### src/rtl/dla_demux_n.sv
// Config-driven 1:NUM_OUTPUTS stream demux with a single registered output stage.
// Define DLA_DEMUX_N_BROADCAST_EN to treat the all-ones select as a broadcast to every output.
module dla_demux_n #(
  parameter int CONFIG_WIDTH = 32,
  parameter int DATA_WIDTH   = 32,
  parameter int NUM_OUTPUTS  = 4,
  parameter int SEL_WIDTH    = $clog2(NUM_OUTPUTS) + 1,
  parameter int COUNT_WIDTH  = 16
) (
  input  logic                    clk_dla,
  input  logic                    i_areset,
  input  logic [CONFIG_WIDTH-1:0] i_config_data,
  input  logic                    i_config_valid,
  output logic                    o_config_ready,
  input  logic                    i_valid,
  output logic                    o_ready,
  input  logic [DATA_WIDTH-1:0]   i_data,
  input  logic                    i_transmitter_done,
  input  logic [NUM_OUTPUTS-1:0]  i_ready,
  output logic [NUM_OUTPUTS-1:0]  o_valid,
  output logic [DATA_WIDTH-1:0]   o_data,
  output logic                    o_active,
  output logic                    o_sel_error
);

  typedef enum logic [1:0] {CFG_SEL, CFG_CNT, ACTIVE} state_t;

  state_t                   state_q, state_d;
  logic [2:0]               rst_sync;
  logic                     rst;
  logic [SEL_WIDTH-1:0]     sel_q;
  logic [COUNT_WIDTH-1:0]   cnt_q;
  logic [COUNT_WIDTH-1:0]   beats_q;
  logic                     sel_err_q;
  logic [NUM_OUTPUTS-1:0]   valid_q;
  logic [DATA_WIDTH-1:0]    data_q;
  logic [NUM_OUTPUTS-1:0]   load_mask;
  logic                     active;
  logic                     sel_bad;
  logic                     reg_free;
  logic                     cfg_take;
  logic                     beat_take;
  logic                     last_beat;
  logic                     unused_cfg;

  function automatic logic sel_out_of_range(input logic [SEL_WIDTH-1:0] s);
`ifdef DLA_DEMUX_N_BROADCAST_EN
    return (s >= SEL_WIDTH'(NUM_OUTPUTS)) && (s != {SEL_WIDTH{1'b1}});
`else
    return s >= SEL_WIDTH'(NUM_OUTPUTS);
`endif
  endfunction

  // Reset asserts asynchronously and releases only after three clean clock edges.
  always_ff @(posedge clk_dla or posedge i_areset) begin
    if (i_areset) rst_sync <= '1;
    else          rst_sync <= {rst_sync[1:0], 1'b0};
  end
  assign rst = rst_sync[2];

  assign active         = (state_q == ACTIVE);
  assign sel_bad        = sel_out_of_range(sel_q);
  assign reg_free       = ~|(valid_q & ~i_ready);
  assign o_ready        = active & (sel_bad | reg_free);
  assign o_config_ready = ~active & ~rst;
  assign cfg_take       = i_config_valid & o_config_ready;
  assign beat_take      = i_valid & o_ready;
  assign last_beat      = beat_take && (cnt_q != '0) && (beats_q == cnt_q - COUNT_WIDTH'(1));
  assign unused_cfg     = ^i_config_data;

  always_comb begin
    load_mask = '0;
    for (int i = 0; i < NUM_OUTPUTS; i++) begin
      load_mask[i] = (sel_q == SEL_WIDTH'(i));
    end
`ifdef DLA_DEMUX_N_BROADCAST_EN
    if (sel_q == {SEL_WIDTH{1'b1}}) load_mask = '1;
`endif
  end

  always_comb begin
    state_d = state_q;
    case (state_q)
      CFG_SEL: if (cfg_take) state_d = CFG_CNT;
      CFG_CNT: if (cfg_take) state_d = ACTIVE;
      ACTIVE:  if (last_beat || i_transmitter_done) state_d = CFG_SEL;
      default: state_d = CFG_SEL;
    endcase
  end

  // NOTE: state uses non-blocking assignments so every register samples pre-edge values.
  always_ff @(posedge clk_dla or posedge rst) begin
    if (rst) state_q <= CFG_SEL;
    else     state_q <= state_d;
  end

  // NOTE: the payload register is reset too, so o_data reads 0 rather than stale data after reset.
  always_ff @(posedge clk_dla or posedge rst) begin
    if (rst) begin
      sel_q     <= '0;
      cnt_q     <= '0;
      beats_q   <= '0;
      sel_err_q <= 1'b0;
      valid_q   <= '0;
      data_q    <= '0;
    end else begin
      if (cfg_take && state_q == CFG_SEL) begin
        sel_q <= i_config_data[SEL_WIDTH-1:0];
        if (sel_out_of_range(i_config_data[SEL_WIDTH-1:0])) sel_err_q <= 1'b1;
      end
      if (cfg_take && state_q == CFG_CNT) begin
        cnt_q   <= i_config_data[COUNT_WIDTH-1:0];
        beats_q <= '0;
      end
      if (beat_take) beats_q <= beats_q + COUNT_WIDTH'(1);

      // Sunk selects still advance the beat count but never touch the output register.
      if (beat_take && !sel_bad) begin
        valid_q <= load_mask;
        data_q  <= i_data;
      end else begin
`ifdef DLA_DEMUX_N_BROADCAST_EN
        valid_q <= valid_q & ~i_ready;
`else
        if (reg_free) valid_q <= '0;
`endif
      end
    end
  end

  assign o_valid     = valid_q;
  assign o_data      = data_q;
  assign o_active    = active;
  assign o_sel_error = sel_err_q;

endmodule

### config.mk
export PLATFORM = ihp-sg13g2
export DESIGN_NAME = dla_demux_n
export DESIGN_NICKNAME = d
export VERILOG_FILES = /design/src/rtl/dla_demux_n.sv
export SDC_FILE = /design/constraint.sdc
export NUM_CORES = 1
export LEC_CHECK = 0
export ABC_AREA = 0
export BUFFER_PORTS_ARGS = -buffer_cell sg13g2_buf_2
export CORE_UTILIZATION = 57
export DETAILED_ROUTE_END_ITERATION = 10
export GPL_TIMING_DRIVEN = 0
export PLACE_DENSITY = 0.92
export SYNTH_ARGS = -nofsm -noshare
export SYNTH_HDL_FRONTEND = slang
export SYNTH_SLANG_ARGS = --single-unit
### constraint.sdc
create_clock -name clk_dla -period 4.95 [get_ports clk_dla]
set_input_delay 0.99 -clock clk_dla [delete_from_list [all_inputs] [get_ports clk_dla]]
set_output_delay 0.99 -clock clk_dla [all_outputs]
set_load 0.02 [all_outputs]
# After elaboration in Yosys (flattened, before gate mapping)
# Index checks and enable logic that the tools add are counted.
# totals
ff_bits	77
out_inout_bits	40
elab_cells	54
# classes
add_sub_neg	2
magnitude_cmp	2
n_eq_ne	10
mux	8
n_bitwise	9
n_reduce_logical	15
# ops
cell	count
$mux 16	2
$add 16x1->16 const B	1
$eq 16x16->1	1
$reduce_bool 16->1	1
$sub 16x1->16 const B	1
$mux 4	2
$eq 3x2->1 const B	2
$ge 3x3->1 const B	2
$mux 2	3
$pmux 2 s3	1
$logic_and 1x1->1	5
$and 1x1->1	4
$and 4x4->4	1
$ne 2x1->1 const B	2
$ne 2x2->1 const B	2
$not 4->4	1
$reduce_or 4->1	1
$eq 3x1->1 const B	1
$logic_not 3->1	1
$reduce_and 3->1	1
$eq 2x1->1 const B	1
$eq 2x2->1 const B	1
$logic_not 1->1	2
$logic_not 2->1	1
other kinds (5)	6

# Depth between registers and ports, before layout
# Gate-level depths: netlist of the first run.
# depth
ltp_word	12
mapped_depth	9
ltp_nobuf	8

# Worst setup path after synthesis of the first run
# No wires, ideal clock.
# synth_path
path_type	register -> output
from	register rst_sync[2]
to	output port o_config_ready
arrival_ns	1.550
required_ns	3.960
setup_slack_ns	2.410
path_stages_with_launch	2
path_buffers	0
path_cell_list	dfrbpq_1 > and2_1
# synth_between
elab_chain_cells	2
# synth_lines
item	line	text
start, declared	29	logic [2:0] rst_sync;
start signal, assigned	57	else rst_sync <= {rst_sync[1:0], 1'b0};
$not 1->1	65	assign o_config_ready = ~active & ~rst;
$and 1x1->1	65	
end, declared	14	output logic o_config_ready,
# No other way between the ends.

# Worst setup path in the final report of the first run
# layout_path
from	input port i_ready[0]
to	output port o_ready
# layout_between
elab_chain_cells	6
# layout_lines
item	line	text
start, declared	19	input logic [NUM_OUTPUTS-1:0] i_ready,
$not 4->4	63	assign reg_free = ~|(valid_q & ~i_ready);
$and 4x4->4	63	
$reduce_or 4->1	63	
$logic_not 1->1	63	
$or 1x1->1	64	assign o_ready = active & (sel_bad | reg_free);
$and 1x1->1	64	
end, declared	16	output logic o_ready,
# No other way between the ends.

==> run_results.csv, run 1 <==
group,metric,value,unit
run_status,status,"complete, but fails checks",
run_status,failed_checks,"fanout limit",
clocking,cts_setup_buffers,0,
critical_path,rrSetupSlack,2.93,ns
placed_design,placed_cells,448,
synth,synth_top_cell_area_share,56.8,%
floorplanning,ios,113,
sta,worst_slack,2.13,ns
layout,fill_cells,505,
placed_design,dp_hpwl,10.0,mm
critical_path,critPathKind,"input port to primary output",
layout,multi_input_area,2660,sq um
detailed_routing,route.detailed.drc,0,
layout,area_growth,22.0,%
clocking,post_cts_resized,0,
detailed_routing,drtIter0Drc,174,
placed_design,preCtsSetupSlack,2.11,ns
hold_path,hold_start,"rst_sync[0]",
layout,drive_above_1_share,26.3,%
sta,fmax,354,MHz
critical_path,cp_num_buf_inv,2,
critical_path,r2r_cells,9,
global_route,grt_pass1_vias,2977,
critical_path,cp_max_fo,6,
detailed_routing,via_per_inst,6.19,
clocking,cts_max_level,4,
detailed_routing,ant_nets,0,
layout,final_cells,468,
floorplanning,nWellTaps,0,
critical_path,cp.arrival,1.83,ns
pwr,switching_share,24.1,%
global_route,grt_pass1_wl,19.7,mm
sta,skew,0.00549,ns
critical_path,r2r_start,"o_valid[3]",
detailed_routing,num_vias,2897,
sta,grt_setup_unrepaired,"false",
layout,n_antenna_cell,0,
synth,syn_area,6640,sq um
sta,final_hold_viol_count,0,
clocking,clockBufferDepth,2,
clocking,cts_root_buf,"buf_4",
hold_path,min_path_cells,0,
pwr,clkPwrFrac,18.3,%
synth,synth_seq_cells,77,
critical_path,cpMostUsedCell,"buf_2",
clocking,cts_sinks,77,
layout,final_core_util,71.2,%
synth,synth_cells,327,
clocking,clkTransAtPathRegs,0.03,ns
sta,drv_fanout,1,
sta,timing.final.crit_share,57.0,%
pwr,pwr-share-seq,57.3,%
pwr,combPwrFrac,24.4,%
floorplanning,core_region_area,11400,sq um
pwr,leakage,263,nW
layout,mostFrequentLayoutCells,"97 x buf_2, 77 x dfrbpq_1, 50 x mux2_1",
global_route,antenna_found_initial,0,
floorplanning,dieArea,20400,sq um
synth,synth_area_leaders,"dfrbpq_1 57%, mux2_1 14%, o21ai_1 3.7%, nand2_1 2.7%, nand3_1 2.0%",
floorplanning,rows,28,
floorplanning,start_util,58.4,%
global_route,grt_max_degree,17,
clocking,cts_tree,"built",
synth,ys.flop_type,"dfrbpq_1",
critical_path,cpMaxStageDelayCell,"nand4_1",
sta,worstMarginPinSlew,0.451,ns
synth,synth_area_leader_cell,"dfrbpq_1",
sta,fin_setup_tns,0,ns
clocking,clk_latency,0.33,ns
pwr,power.net_switching,0.527,mW
layout,final-seq-area,3770,sq um
detailed_routing,avgRoutedWirePerCell,27.1,um
synth,synth_cell_types,33,
synth,syn_area_per_cell,20.3,sq um
pwr,peakVddDrop,2.23,mV
floorplanning,die_h,143,um
synth,ys_seq_area_share,56.8,%
sta,setup_viol,0,
floorplanning,fp.dieW,143,um
layout,nets,540,
detailed_routing,wirelength,12.7,mm
placed_design,place.port_buffers,96,
synth,synth_nets,400,
sta,slew_violations,0,
placed_design,gp_congestion,0.479,
critical_path,crit_chain,"buf_2 > nand2b_1 > nand4_1 > a21oi_2 > buf_2",
sta,maxSlewHeadroom,82.0,%
critical_path,r2r_end,"o_data[18]",
global_route,grtUsageTotal,8.64,%
layout,final_common_cell,"buf_2",
run,max-cap-violations,0,
pwr,powerDensity,270,nW/um^2
pwr,intPower,1.66,mW
hold_path,hold_end,"rst_sync[1]",
sta,fin_crit,2.82,ns
global_route,overflow,0,
clocking,numCtsBuffers,17,
sta,holdWs,0.195,ns
synth,ys_warn_count,1,
critical_path,cp-end-kind,"primary output",
critical_path,cp_top_family,"simple AND/OR/NAND/NOR gates",
critical_path,crit_path_max_incr_delay,0.40,ns
clocking,holdBufCountCts,0,
critical_path,start_kind,"input port",
critical_path,required,3.96,ns
hold_path,min_path_type,"register to register",
detailed_routing,drt_pass1_iterations,4,
-- power groups by stage --
stage / combinational (mW) / sequential, mW / clock [mW]
after floorplan: 0.274 / 1.31 / 0
after global placement: 0.496 / 1.25 / 0
after detailed placement: 0.529 / 1.26 / 0
after CTS: 0.535 / 1.25 / 0.410
after global routing: 0.578 / 1.27 / 0.434
final: 0.532 / 1.25 / 0.401
-- metal layers --
| metal | routed length [um] | track usage [%] |
|---|---|---|
| Metal5 | 0 | 0 |
| Metal4 | 334 | 0 |
| Metal3 | 5830 | 13.3 |
| Metal2 | 6540 | 22.2 |
-- kinds of logic after synthesis --
| group | share of synthesized area, % |
|---|---|
| buffers and inverters | 3.06 |
| DFF | 56.8 |
| AOI/OAI and AO/OA | 7.07 |
| and+or+nand+nor | 16.7 |
| other | 0.109 |
| xor gates and xnor gates | 2.62 |
| muxes | 13.7 |
-- state kept, by name, indices dropped and copies added, names as in the netlist --
name / flops
o_valid: 4
sel_q: 3
beats_q: 16
state_q: 2
cnt_q: 16
rst_sync: 3
o_data: 32
o_sel_error: 1
-- Yosys cell counts (3+ instances only) --
| library cell | n |
|---|---|
| nor2b_1 | 6 |
| a22oi_1 | 5 |
| xor2_1 | 7 |
| nor3_1 | 7 |
| nor2_1 | 17 |
| a21oi_1 | 4 |
| nand3_1 | 15 |
| and4_1 | 4 |
| buf_1 | 5 |
| nand4_1 | 5 |
| or2_1 | 3 |
| mux2_1 | 50 |
| and2_1 | 9 |
| inv_1 | 9 |
| nand3b_1 | 4 |
| nor4_1 | 8 |
| nand2_1 | 25 |
| a21o_1 | 6 |
| o21ai_1 | 27 |
| and3_1 | 3 |
| nand2b_1 | 10 |
| dfrbpq_1 | 77 |
| xnor2_1 | 5 |
| buf_8 | 4 |
-- through the flow --
stage / instance area [sq um] / power, mW
CTS: 8100 / 2.20
global placement: 7510 / 1.75
floorplan: 6640 / 1.58
finish: 8100 / 2.18
global route: 8100 / 2.29
detailed placement: 7690 / 1.79
-- how the worst max path moves through the flow --
stage	start	to	slack, ns	cells after the start
floorplan	rst_sync[2]	o_config_ready	2.41	1
global placement	rst_sync[2]	cnt_q[14]	1.96	6
detailed placement	i_ready[0]	o_data[13]	2.11	10
CTS	i_ready[0]	o_ready	2.12	5
global route	i_ready[0]	o_ready	2.07	5
finish	i_ready[0]	o_ready	2.13	5
-- final cells by class --
| cell class | count | share of cell area [%] |
|---|---|---|
| inverters | 9 | 0.605 |
| tie cells | 1 | 0.0896 |
| clock inverters | 3 | 0.202 |
| repair buffers | 121 | 13.0 |
| multi-input cells | 229 | 32.8 |
| clock buffers | 17 | 4.84 |
| plain buffers | 11 | 1.90 |
| flip-flops and latches | 77 | 46.6 |
(Power assumes the default switching activity.)
==> run 2: changes to the inputs <==
- CORE_UTILIZATION: 57 -> 48
- PLACE_DENSITY: 0.92 -> 0.82
- clock period: 4.95 -> 2.45 ns (I/O delays scaled with it)
==> run 2 against run 1 <==
Net effect:
- the run still ends with fanout limit unresolved
- sequential cell count unchanged
- critical path depth rose by 6
- wire length is 2.3% higher
==> run_results.csv, run 2 (synthesized netlist as in run 1, its figures left out) <==
group,metric,value,unit
layout,n_antenna_cell,0,
global_route,overflow,0,
clocking,clk_latency,0.34,ns
floorplanning,core_region_area,13300,sq um
critical_path,cp-end-kind,"register",
floorplanning,rows,30,
floorplanning,start_util,50.0,%
pwr,peakVddDrop,6.51,mV
critical_path,cpMaxStageDelayCell,"buf_1",
sta,slew_violations,0,
sta,grt_setup_unrepaired,"false",
floorplanning,ios,113,
sta,fin_crit,2.16,ns
critical_path,cpMostUsedCell,"buf_1",
sta,timing.final.crit_share,88.1,%
critical_path,crit_path_max_incr_delay,0.24,ns
hold_path,hold_start,"rst_sync[0]",
detailed_routing,route.detailed.drc,0,
global_route,grt_pass1_wl,20.6,mm
hold_path,min_path_type,"register to register",
floorplanning,nWellTaps,0,
sta,maxSlewHeadroom,83.6,%
sta,setup_viol,0,
detailed_routing,num_vias,2877,
detailed_routing,avgRoutedWirePerCell,27.2,um
layout,nets,538,
floorplanning,fp.dieW,153,um
sta,drv_fanout,1,
layout,fill_cells,678,
global_route,antenna_found_initial,0,
critical_path,cp.arrival,2.37,ns
layout,mostFrequentLayoutCells,"99 x buf_2, 76 x dfrbpq_1, 50 x mux2_1",
clocking,cts_setup_buffers,0,
detailed_routing,wirelength,13.0,mm
global_route,grt_max_degree,17,
clocking,clockBufferDepth,2,
sta,worstMarginPinSlew,0.412,ns
detailed_routing,ant_nets,0,
detailed_routing,drt_pass1_iterations,4,
layout,final_core_util,61.6,%
layout,largest_reg_flops,32,
critical_path,required,2.67,ns
placed_design,gp_congestion,0.571,
layout,drive_above_1_share,26.4,%
run_status,status,"complete, but fails checks",
sta,final_hold_viol_count,0,
sta,skew,0.00860,ns
global_route,grtUsageTotal,7.87,%
run,max-cap-violations,0,
critical_path,cp_max_fo,8,
pwr,powerDensity,548,nW/um^2
clocking,cts_tree,"built",
placed_design,dp_hpwl,10.1,mm
clocking,cts_root_buf,"buf_4",
critical_path,r2r_start,"rst_sync[2]",
layout,final_common_cell,"buf_2",
run_status,failed_checks,"fanout limit",
critical_path,start_kind,"register",
detailed_routing,via_per_inst,6.02,
floorplanning,dieArea,23300,sq um
clocking,cts_sinks,77,
layout,area_growth,23.2,%
pwr,leakage,371,nW
global_route,grt_pass1_vias,2987,
sta,fmax,464,MHz
critical_path,crit_chain,"buf_1 > buf_2 > buf_1 > nand2_1 > nor2_1 > and2_1 > buf_1 > buf_2 > buf_1 > buf_1 > mux2_1",
clocking,clkTransAtPathRegs,0.03,ns
critical_path,cp-startpoint,"rst_sync[2]",
clocking,numCtsBuffers,17,
detailed_routing,drtIter0Drc,197,
placed_design,place.port_buffers,96,
critical_path,critPathKind,"register to register",
clocking,holdBufCountCts,0,
floorplanning,die_h,153,um
sta,fin_setup_tns,0,ns
clocking,cts_max_level,4,
[run 2: changes by cell type in the layout (fill, tap and decap cells not counted), sizes merged]
| cell | previous run | this run |
|---|---|---|
| buf | 149 | 159 |
[run 2: worst paths after layout]
| check | depth (start not counted) | end | slack, ns |
|---|---|---|---|
| max in group asynchronous | 3 | beats_q[8] | 1.41 |
| setup / recovery | 11 | cnt_q[7] | 0.29 |
| setup reg to reg | 11 | cnt_q[7] | 0.29 |
| min in group asynchronous | 2 | rst_sync[2] | 0.41 |
| hold reg to reg | 0 | rst_sync[1] | 0.20 |
| hold / removal | 0 | rst_sync[1] | 0.20 |
[run 2: layout make-up]
class                      count  area (sq um)  area share [%]
tie                            1          7.26          0.0887
clock inverter                 3          16.3           0.200
multi-input combinational    229          2660            32.5
inverter                       9          49.0           0.599
sequential                    77          3770            46.1
clock buffer                  29           479            5.85
timing repair buffer         119          1040            12.7
buffer                        11           154            1.89
[run 2: where the power goes]
group | internal [mW] | switching [mW]
combinational | 0.547 | 0.523
sequential | 2.31 | 0.223
clock | 0.550 | 0.337
total | 3.40 | 1.08
[run 2: metrics by stage]
step                      hold slack, ns  total power, mW  instance area, sq um  instances  setup slack [ns]
after detailed placement           0.189             3.61                  7680        446            0.0877
after global routing               0.205             4.69                  8180        478            0.0533
after global placement             0.186             3.55                  7520        423             0.193
after CTS                          0.197             4.51                  8180        478            0.0736
final                              0.197             4.49                  8180        478             0.293
after floorplan                    0.184             3.20                  6640        327             0.598
[run 2: critical path, delay by kind of cell (launching register included)]
| kind | cells | cell delay (ns) |
|---|---|---|
| mux | 1 | 0.21 |
| flops | 1 | 0.19 |
| simple gates | 3 | 0.37 |
| buf+inv | 7 | 1.29 |
[run 2: repair_timing]
item | CTS | global route
endpoints found under the hold margin | 0 | 0
resized for setup | 0 | 2
setup endpoints to repair | 0 | 6
[run 2: layer usage]
layer / vias up / part of all wire [%] / wire [um] / track usage [%]
Metal1: 1511 / - / - / -
Metal4: 0 / 2.8 / 370 / 0.196
Metal3: 60 / 45 / 5840 / 12.1
Metal2: 1306 / 52 / 6790 / 20.2
Metal5: - / 0 / 0 / 0
==> run 3: changes to the inputs <==
- SETUP_SLACK_MARGIN: not set -> 0.4
==> run 3 against run 2 <==
Net effect:
- the run still ends with fanout limit unresolved
- wire length hardly changed
- global-route usage unchanged
- sequential share of layout area is 0.25 points lower
- non-clock buffer count is 3 higher
- final area rose by 0.55%
- combinational power about the same
- clock power about the same
- register-to-register slack better by 0.32 ns
- clock skew about the same
- first-iteration DRC count fell by 4.1%
==> run_results.csv, run 3 (synthesized netlist as in run 1, its figures left out) <==
group,metric,value,unit
detailed_routing,metal4_wirelength,433,um
floorplanning,core_region_area,13300,sq um
layout,n_antenna_cell,0,
sta,setup_viol,0,
sta,grt_setup_unrepaired,"false",
detailed_routing,route.metal3.wl,5.86,mm
critical_path,required,2.67,ns
critical_path,critPathKind,"register to register",
pwr,powerDensity,545,nW/um^2
sta,timing.final.crit_share,75.1,%
clocking,cts_sinks,77,
clocking,clk_latency,0.34,ns
critical_path,cp.arrival,2.06,ns
detailed_routing,drtIter0Drc,189,
pwr,peakVddDrop,6.50,mV
critical_path,start_kind,"register",
layout,fill_cells,672,
detailed_routing,drt_pass1_iterations,4,
layout,area_growth,23.8,%
global_route,overflow,0,
hold_path,min_path_type,"register to register",
sta,skew,0.00888,ns
critical_path,cp_max_fo,8,
critical_path,cp-end-kind,"register",
sta,maxSlewHeadroom,86.4,%
pwr,p_total,4.49,mW
layout,drive_above_1_share,27.0,%
sta,drv_fanout,1,
hold_path,hold_start,"rst_sync[0]",
layout,mostFrequentLayoutCells,"100 x buf_2, 76 x dfrbpq_1, 50 x mux2_1",
global_route,antenna_found_initial,0,
sta,worstMarginPinSlew,0.341,ns
floorplanning,dieArea,23300,sq um
hold_path,hold_end,"rst_sync[1]",
run,max-cap-violations,0,
clocking,holdBufCountCts,0,
global_route,grt_pass1_vias,2987,
pwr,leakage,369,nW
layout,final_core_util,61.9,%
hold_path,min_path_cells,0,
global_route,grt_max_degree,17,
clocking,cts_root_buf,"buf_4",
detailed_routing,avgRoutedWirePerCell,27.0,um
clocking,cts_max_level,4,
critical_path,r2r_start,"rst_sync[2]",
floorplanning,die_h,153,um
clocking,cts_tree,"built",
detailed_routing,via_per_inst,6.02,
global_route,grt_pass1_wl,20.6,mm
floorplanning,start_util,50.0,%
critical_path,r2r_end,"cnt_q[7]",
critical_path,crit_path_max_incr_delay,0.19,ns
floorplanning,ios,113,
layout,final_common_cell,"buf_2",
critical_path,rrSetupSlack,0.61,ns
detailed_routing,wl_metal2,6.70,mm
sta,fmax,543,MHz
clocking,numCtsBuffers,17,
layout,nets,541,
layout,largest_reg_flops,32,
floorplanning,nWellTaps,0,
detailed_routing,route.detailed.drc,0,
clocking,clkTransAtPathRegs,0.03,ns
critical_path,cpMaxStageDelayCell,"dfrbpq_2",
floorplanning,rows,30,
run_status,failed_checks,"fanout limit",
sta,fin_setup_tns,0,ns
detailed_routing,wirelength,13.0,mm
global_route,grtUsageTotal,7.87,%
sta,slew_violations,0,
floorplanning,fp.dieW,153,um
critical_path,cpMostUsedCell,"buf_2",
critical_path,r2r_cells,11,
sta,fin_crit,1.84,ns
placed_design,place.port_buffers,96,
sta,final_hold_viol_count,0,
critical_path,crit_chain,"buf_2 > buf_4 > buf_2 > nand2_1 > nor2_1 > and2_1 > buf_1 > buf_4 > buf_1 > buf_2 > mux2_1",
placed_design,gp_congestion,0.571,
clocking,clockBufferDepth,2,
detailed_routing,num_vias,2894,
placed_design,dp_hpwl,10.1,mm
run_status,status,"complete, but fails checks",
detailed_routing,ant_nets,0,
## run 3: worst max-delay path, delay by kind of cell (launching register included)
family	cells	cell delay [ns]
mux	1	0.18
flops	1	0.19
buf+inv	7	1.01
simple gates	3	0.33
## run 3: how the worst max path moves through the flow
stage                            to   startpoint  cells after the start  slack, ns
after floorplan           cnt_q[11]  rst_sync[2]                      6       0.60
after CTS                  cnt_q[7]  rst_sync[2]                     11       0.42
after detailed placement   cnt_q[7]  rst_sync[2]                     11       0.09
after global routing       cnt_q[7]  rst_sync[2]                     11       0.43
after global placement    cnt_q[14]  rst_sync[2]                      6       0.19
final                      cnt_q[7]  rst_sync[2]                     11       0.61
## run 3: metrics by stage
stage	worst slack, ns	cell area, sq um	instances	hold WS (ns)
after detailed placement	0.0877	7680	446	0.189
after global routing	0.426	8230	481	0.205
after global placement	0.193	7520	423	0.186
after CTS	0.424	8180	478	0.197
after floorplan	0.598	6640	327	0.184
final	0.609	8230	481	0.197
## run 3: power by group
part / total [mW] / internal, mW / switching (mW)
clock network: 0.887 / 0.550 / 0.337
logic: 1.07 / 0.551 / 0.521
registers: 2.53 / 2.31 / 0.222
## run 3: metal layers
layer	up-vias	GRT usage, %	part of all wire (%)
Metal1	1518	-	-
Metal3	64	12.1	45
Metal4	2	0.196	3.3
Metal2	1310	20.2	52
Metal5	-	0	0.031
## run 3: timing repair
item                                    CTS  global route
resized for setup                         4             3
pin swaps                                 0             1
setup buffers                             0             3
endpoints found under the setup margin   14            31
## run 3: layout make-up
cell class,instances,area [sq um],share of cell area (%)
Sequential cell,77,3770,45.9
Multi-Input combinational cell,229,2660,32.3
Timing Repair Buffer,122,1090,13.2
Clock buffer,29,479,5.82
Buffer,11,154,1.87
Inverter,9,49.0,0.596
Clock inverter,3,16.3,0.199
Tie cell,1,7.26,0.0882
